`config.mk`:
```
export PLATFORM = asap7
export DESIGN_NAME = hazard_forward_unit
export DESIGN_NICKNAME = d
export VERILOG_FILES = /design/src/rtl/hfu_pkg.sv /design/src/rtl/hfu_src_match.sv /design/src/rtl/hazard_forward_unit.sv
export SDC_FILE = /design/constraint.sdc
export NUM_CORES = 1
export LEC_CHECK = 0
export ABC_AREA = 1
export BUFFER_PORTS_ARGS = -buffer_cell BUFx2_ASAP7_75t_R
export CORE_MARGIN = 1
export CORE_UTILIZATION = 40
export CORNER = BC
export CTS_CLUSTER_SIZE = 8
export DETAILED_ROUTE_END_ITERATION = 7
export HOLD_SLACK_MARGIN = 2.0
export PLACE_DENSITY = 0.66
export SLEW_MARGIN = 10
export SYNTH_ARGS = -nofsm -noshare
export SYNTH_HDL_FRONTEND = slang
export SYNTH_SLANG_ARGS = --single-unit
```
`constraint.sdc`:
```
# times in ps, capacitances in fF
create_clock -name clk -period 230 [get_ports clk]
set_clock_uncertainty 10 [all_clocks]
set_input_delay 46 -clock clk [delete_from_list [all_inputs] [get_ports clk]]
set_output_delay 46 -clock clk [all_outputs]
set_load 2 [all_outputs]
```
`src/rtl/hfu_pkg.sv`:
```
// Shared constants for the hazard/forwarding unit: EX mux select codes and
// stall cause encodings.
package hfu_pkg;

  localparam logic [1:0] FWD_RF  = 2'd0;
  localparam logic [1:0] FWD_MEM = 2'd1;
  localparam logic [1:0] FWD_WB  = 2'd2;

  typedef enum logic [1:0] {
    CAUSE_NONE     = 2'd0,
    CAUSE_LOAD_USE = 2'd1,
    CAUSE_BR_ALU   = 2'd2,
    CAUSE_BR_LOAD  = 2'd3
  } stall_cause_e;

endpackage

```
`src/rtl/hfu_src_match.sv`:
```
// Compares one ID-stage source operand against the EX/MEM/WB destinations.
// Register 0 and unused operands never match.
module hfu_src_match
  import hfu_pkg::*;
#(
  parameter int AW = 5
) (
  input  logic [AW-1:0] src,
  input  logic          src_used,
  input  logic [AW-1:0] ex_dst,
  input  logic [AW-1:0] mem_dst,
  input  logic [AW-1:0] wb_dst,
  input  logic          ex_regwrite,
  input  logic          mem_regwrite,
  input  logic          wb_regwrite,
  output logic          ex_hit,
  output logic          mem_hit,
  output logic          wb_hit
);

  logic src_live;

  assign src_live = src_used && (src != '0);
  assign ex_hit   = src_live && ex_regwrite  && (ex_dst  == src);
  assign mem_hit  = src_live && mem_regwrite && (mem_dst == src);
  assign wb_hit   = src_live && wb_regwrite  && (wb_dst  == src);

endmodule

```
`src/rtl/hazard_forward_unit.sv`:
```
// Operand forwarding and hazard detection for a 5-stage pipeline: registered
// EX forward selects, ID branch-compare forwarding, stall generation and a
// saturating stall-cycle counter.
module hazard_forward_unit
  import hfu_pkg::*;
#(
  parameter int AW      = 5,
  parameter int NUM_SRC = 2,
  parameter int CNT_W   = 16
) (
  input  logic                   clk,
  input  logic                   rst_n,
  input  logic [NUM_SRC*AW-1:0]  id_src,
  input  logic [NUM_SRC-1:0]     id_src_used,
  input  logic                   id_branch,
  input  logic [AW-1:0]          ex_dst,
  input  logic [AW-1:0]          mem_dst,
  input  logic [AW-1:0]          wb_dst,
  input  logic                   ex_regwrite,
  input  logic                   mem_regwrite,
  input  logic                   wb_regwrite,
  input  logic                   ex_memread,
  input  logic                   mem_memread,
  input  logic                   ext_stall,
  input  logic                   clr_cnt,
  output logic [NUM_SRC*2-1:0]   ex_fwd_sel,
  output logic [NUM_SRC-1:0]     id_fwd_sel,
  output logic                   stall,
  output logic [1:0]             stall_cause,
  output logic [CNT_W-1:0]       stall_cycles
);

  localparam logic [CNT_W-1:0] CNT_ONE = {{(CNT_W-1){1'b0}}, 1'b1};

  logic [NUM_SRC-1:0]    ex_hit;
  logic [NUM_SRC-1:0]    mem_hit;
  logic [NUM_SRC-1:0]    wb_hit;
  logic [NUM_SRC*2-1:0]  fwd_calc;
  logic                  any_ex_hit;
  logic                  any_mem_hit;
  stall_cause_e          cause;
  logic                  stall_int;
  logic [NUM_SRC*2-1:0]  ex_fwd_sel_d, ex_fwd_sel_q;
  logic [CNT_W-1:0]      stall_cycles_d, stall_cycles_q;
  logic                  unused_wb_hit;

  genvar gi;
  generate
    for (gi = 0; gi < NUM_SRC; gi++) begin : g_src
      hfu_src_match #(.AW(AW)) u_match (
        .src          (id_src[gi*AW +: AW]),
        .src_used     (id_src_used[gi]),
        .ex_dst       (ex_dst),
        .mem_dst      (mem_dst),
        .wb_dst       (wb_dst),
        .ex_regwrite  (ex_regwrite),
        .mem_regwrite (mem_regwrite),
        .wb_regwrite  (wb_regwrite),
        .ex_hit       (ex_hit[gi]),
        .mem_hit      (mem_hit[gi]),
        .wb_hit       (wb_hit[gi])
      );

      // The EX producer is younger than the MEM one, so it wins.
      assign fwd_calc[gi*2 +: 2] = ex_hit[gi]  ? FWD_MEM :
                                   mem_hit[gi] ? FWD_WB  : FWD_RF;
    end
  endgenerate

  // The register file writes before it reads, so WB hits need no action.
  assign unused_wb_hit = |wb_hit;

  assign any_ex_hit  = |ex_hit;
  assign any_mem_hit = |mem_hit;

  always_comb begin
    cause = CAUSE_NONE;
    if (ex_memread && any_ex_hit) begin
      cause = CAUSE_LOAD_USE;
    end else if (id_branch && any_ex_hit) begin
      cause = CAUSE_BR_ALU;
    end else if (id_branch && any_mem_hit && mem_memread) begin
      cause = CAUSE_BR_LOAD;
    end
  end

  assign stall_int = (cause != CAUSE_NONE) && !ext_stall;

  always_comb begin
    ex_fwd_sel_d = ex_fwd_sel_q;
    if (!ext_stall) begin
      ex_fwd_sel_d = stall_int ? '0 : fwd_calc;
    end
  end

  always_comb begin
    stall_cycles_d = stall_cycles_q;
    if (clr_cnt) begin
      stall_cycles_d = '0;
    end else if (stall_int && (stall_cycles_q != '1)) begin
      stall_cycles_d = stall_cycles_q + CNT_ONE;
    end
  end

  always_ff @(posedge clk or negedge rst_n) begin
    if (!rst_n) begin
      ex_fwd_sel_q   <= '0;
      stall_cycles_q <= '0;
    end else begin
      ex_fwd_sel_q   <= ex_fwd_sel_d;
      stall_cycles_q <= stall_cycles_d;
    end
  end

  // Combinational outputs are masked while reset is held.
  assign stall        = rst_n && stall_int;
  assign stall_cause  = rst_n ? cause : CAUSE_NONE;
  assign id_fwd_sel   = (rst_n && id_branch && !mem_memread) ? mem_hit : '0;
  assign ex_fwd_sel   = ex_fwd_sel_q;
  assign stall_cycles = stall_cycles_q;

endmodule

```
# Yosys cells after proc, flatten, opt, wreduce, memory -nomap -nowiden
# Cells that the tools add are included.
# Widths: inputs -> output; s select.
# op_classes
add_sub_neg,1
muxes,12
n_reduce_logical,27
n_eq_ne,5
# op_table
cell,count
$mux 16,2
$eq 5x5->1,4
$logic_and 1x1->1,19
$mux 2,9
$add 16x1->16 const B,1
$ne 16x16->1 const B,1
$reduce_bool 5->1,2
$mux 4,1
$reduce_bool 2->1,2
$reduce_or 2->1,2
$logic_not 1->1,2
# totals
elab_cells,47
register_bits,20
in_bits,37
output_inout_bits,25

# Logic depth before layout (Yosys ltp)
# depth
ltp_word,15
mapped_depth,13

# Cells and area by module
# Synthesis repeated with hierarchy kept, for this count alone.
# unflattened
cells_unflattened,255
hier_area_um2,31.347
# modules_own_cells
module,instances,area_per_inst_um2,cells_per_inst,seq_area_each_um2
hazard_forward_unit,1,22.103,179,7.582
hfu_src_match,2,4.622,38,0.000

# Worst setup path before layout
# No wires, ideal clock.
# synth_timing
path_type,register to register
from,"register stall_cycles_q[0], in the netlist stall_cycles[0]"
to,"register stall_cycles_q[3], in the netlist stall_cycles[3]"
setup_ps,14.8
path_slack_ps,-35.8
arrival_time_ps,241.0
stages_incl_launch_ff,12
path_cell_list,DFFASRHQNx1 > NOR2x2 > NAND2x2 > NOR3x2 > NAND3x2 > NOR3x2 > NAND3x2 > NOR3x2 > OAI21x1 > BUFx12f > NOR2x2 > NOR2x2
# synth_between
elab_chain_cells,3
word_cells_on_any_way,6
classes_between,add/sub: 1; eq/ne: 1; mux: 2; reduce/logical: 2
# synth_lines
item,line,rtl
start: declaration,hazard_forward_unit.sv:44,"logic [CNT_W-1:0] stall_cycles_d, stall_cycles_q;"
start signal: assignment,hazard_forward_unit.sv:111,stall_cycles_q <= stall_cycles_d;
$add 16x1->16 / $ne 16x16->1 (equally long branches),"hazard_forward_unit.sv:101, hazard_forward_unit.sv:100",
$mux 16 / $logic_and 1x1->1 (equally long branches),hazard_forward_unit.sv:100,end else if (stall_int && (stall_cycles_q != '1)) begin
$mux 16 / $reduce_bool 2->1 (equally long branches),-,
# Several ways; a longest one is shown, not always the timed one. The select of a mux whose other input is x is not followed.
# A chain may end at the register's enable or synchronous reset.

# Worst setup path after layout
# layout_timing
from,input port ex_dst[3]
to,output port stall_cause[0]
# layout_between
elab_chain_cells,7
word_cells_on_any_way,10
classes_between,eq/ne: 2; mux: 3; reduce/logical: 5
# layout_lines
item,line,rtl
start: declaration,hazard_forward_unit.sv:16,"input logic [AW-1:0] ex_dst,"
$eq 5x5->1,hfu_src_match.sv:24,assign ex_hit = src_live && ex_regwrite && (ex_dst == src);
$logic_and 1x1->1,hfu_src_match.sv:24,
$reduce_or 2->1 (*),hazard_forward_unit.sv:73,assign any_ex_hit = |ex_hit;
$logic_and 1x1->1,hazard_forward_unit.sv:80,end else if (id_branch && any_ex_hit) begin
$mux 2,hazard_forward_unit.sv:80,
$mux 2 (*),hazard_forward_unit.sv:78,if (ex_memread && any_ex_hit) begin
$mux 2 (*),hazard_forward_unit.sv:117,assign stall_cause = rst_n ? cause : CAUSE_NONE;
end: declaration,hazard_forward_unit.sv:29,"output logic [1:0] stall_cause,"
# Every way passes the cells marked *; elsewhere a longest branch is shown, timed or not.

==> results.ini <==
[run_status]
status = complete, but fails checks
violations = negative setup slack

[place]
port_buffers = 55
place.gp.congestion = 0.545
place_area_um2 = 41.9
hpwl_um = 515

[layout]
fin_area_um2 = 46.4
diodes = 0
final_util_pct = 60.6
syn2layout_area_growth_pct = 45.9
final_layout_size_suffix_gt1_share_pct = 55.4
fin_nets = 408

[logic_synthesis]
syn_inst = 240
syn_area_um2 = 31.8
ys_types = 33
ys_warn_count = 1
ys_ff_latch = 20
syn_area_per_cell_um2 = 0.132
ys_seq_area_share_pct = 23.8

[clock_network]
htreeDepth = 1
clockBufferDepth = 2
clk_pin_slew_ps = 25
clk_latency_ps = 37
cts_inserted_buffers = 3
cts_tree = done
clkSinkCount = 20
ctsRootBufferMaster = BUFx2

[detailed_routing]
first_iter_violations = 30
drt-total-wl_um = 624
route.antenna.remaining_nets = 0
wl_m3_um = 309
firstDrtPassIters = 3
wl_per_cell_um = 1.44
viasPerCell = 5.53
vias = 2402
wl_m2_um = 243
drc = 0
dr_wl_m4_um = 42

[floorplanning]
fp-row-count = 32
ios = 62
start_util_pct = 41.6
die_w_um = 10.9
die_h_um = 10.9
die-area_um2 = 119
core_um2 = 76.5

[timing]
timing.final.crit_period_ps = 251
timing.fmax_ghz = 3.99
finalCritPeriodShare_pct = 109
finalSetupViolations = 18
tns_ps = -196
drv_slew = 0
finalHoldViolations = 0
maxSlewHeadroom_pct = 79.7
tightest_slew_ps = 65.0
rsz0062_at_grt = true
worst_slack_ps = -20.7

[setup_path]
arrival_ps = 195
start_kind = input pin
critical_path_class = input pin to primary output
worst-r2r-cell-count = 11
critPathCaptureType = primary output
cp_max_fo = 4
cp_data_required_time_ps = 174

[power_and_ir_drop]
power_leakage_nw = 29.7
p_switching_mw = 0.167
p_total_mw = 0.411
peakVddDrop_v = 0.00252
pwr-share-comb_pct = 54.6
swShare_pct = 40.7
pwr_density_cell_nw_per_um2 = 8860
pwr-share-seq_pct = 29.4
power.clock.fraction_pct = 16.0
internal-power_mw = 0.244

[job]
cap_viol_max_count = 0

[global_route]
grt_pass1_wl_um = 1060
grt_pass1_vias = 2394
grt_max_degree = 18
overflow = 0
track_usage_pct = 6.67

[min_path]
hp-class = input pin to async pin

-- stage by stage --
| step | setup WS, ps | std cells | hold WS, ps |
|---|---|---|---|
| CTS | -21.9 | 432 | 9.33 |
| global route | -25.6 | 434 | 9.87 |
| global placement | -34.4 | 416 | 32.1 |
| finish | -20.7 | 434 | 10.2 |
| detailed placement | -35.3 | 416 | 31.9 |
| floorplan | -35.8 | 259 | 19.1 |
-- power groups by stage --
| stage | registers, mW | clock network [mW] | logic [mW] |
|---|---|---|---|
| 3_3_place_gp | 0.124 | 0 | 0.200 |
| 4_1_cts | 0.121 | 0.0673 | 0.222 |
| 2_1_floorplan | 0.126 | 0 | 0.136 |
| 3_5_place_dp | 0.124 | 0 | 0.202 |
| 6_report | 0.121 | 0.0658 | 0.224 |
| 5_1_grt | 0.122 | 0.0702 | 0.234 |
-- worst paths after layout --
| path | start | slack [ps] | endpoint |
|---|---|---|---|
| max | ex_dst[3] | -21 | stall_cause[0] |
| min | rst_n | 10 | ex_fwd_sel[2] |
| max reg2reg | stall_cycles[1] | -14 | stall_cycles[12] |
| min reg2reg | stall_cycles[14] | 32 | stall_cycles[14] |
| max in group asynchronous | rst_n | 178 | stall_cycles[14] |
| min in group clk | ext_stall | 15 | ex_fwd_sel[3] |
-- final cells by class --
cell class	count	area, um2
well taps	64	1.87
repair buffers	112	11.7
clock inverters	1	0.0729
tie cells	20	0.875
clock buffers	3	0.219
inverters	44	2.08
flip-flops and latches	20	7.58
fillers	397	30.1
multi-input cells	170	22.0
-- layer usage --
| layer | track usage, % | part of all wire (%) |
|---|---|---|
| M7 | 0 | 0 |
| M6 | 0 | 0 |
| M5 | 2.43 | 4.6 |
| M4 | 2.44 | 6.7 |
| M3 | 13.0 | 50 |
| M2 | 14.8 | 39 |
-- cell usage after synthesis --
library cell,count,area [um2]
NAND2x2,5,0.729
INVx1,34,1.49
NOR3x2,3,0.875
NOR2x1,32,2.80
OA21x2,2,0.204
XNOR2x2,13,2.08
AOI21x1,14,1.63
AND5x1,1,0.117
AND3x4,2,0.408
BUFx6f,2,0.292
AOI22x1,1,0.146
AND4x1,2,0.204
DFFASRHQNx1,20,7.58
NOR2x2,21,3.06
NAND3x2,3,0.875
XOR2x2,12,1.92
OAI21x1,15,1.75
AND2x2,6,0.525
INVx2,9,0.525
AO21x1,2,0.175
OA211x2,2,0.233
OAI22x1,1,0.146
AO32x1,2,0.233
BUFx12f,1,0.262
NAND2x1,15,1.31
NOR3x1,1,0.160
TIEHIx1,1,0.0437
AOI221x1,1,0.204
OA221x2,1,0.233
INVx3,1,0.0729
AND3x1,10,0.875
BUFx2,2,0.146
NAND3x1,3,0.481
-- critical path, stage by stage --
cell and delay (ps):
BUFx6f 10, XNOR2x2 20, AND3x1 20, NAND3x1 13, NAND2x2 17, BUFx3 16, NOR2x1 6, AO21x1 17
AND2x2 14, BUFx3 13
-- flip-flops by register name, indices dropped and copies added (netlist names) --
register and flops:
ex_fwd_sel 4, stall_cycles 16
-- kinds of logic (layout without fill, tap and decap cells) --
family | after synthesis | after routing | share of synthesized area (%)
AO/OA/AOI/OAI | 41 | 41 | 15.6
buffers and inverters | 49 | 160 | 8.76
AND/OR/NAND/NOR | 104 | 104 | 39.1
XOR/XNOR | 25 | 25 | 12.6
flip-flops | 20 | 20 | 23.8
other | 1 | 20 | 0.138
-- repair_timing --
action / in CTS / in global routing
setup endpoints to repair: 20 / 20
gates cloned: 0 / 0
pin swaps: 37 / 21
setup buffers: 11 / 6
gates resized for setup: 67 / 8
hold endpoints to repair: 3 / 0
hold buffers: 1 / 0
-- layout by cell type (no fill, tap or decap), drive strengths merged --
cell	n
AND5	1
AOI221	1
BUF	115
AOI21	14
AND3	12
AND2	6
NOR2	53
OAI21	15
AOI22	1
AND4	2
OA221	1
XNOR2	13
OA211	2
NOR3	4
AO21	2
OA21	2
AO32	2
INV	45
DFFASRHQN	20
NAND3	6
XOR2	12
OAI22	1
TIEHI	20
NAND2	20
No activity file was read; power rests on OpenSTA's default activity.
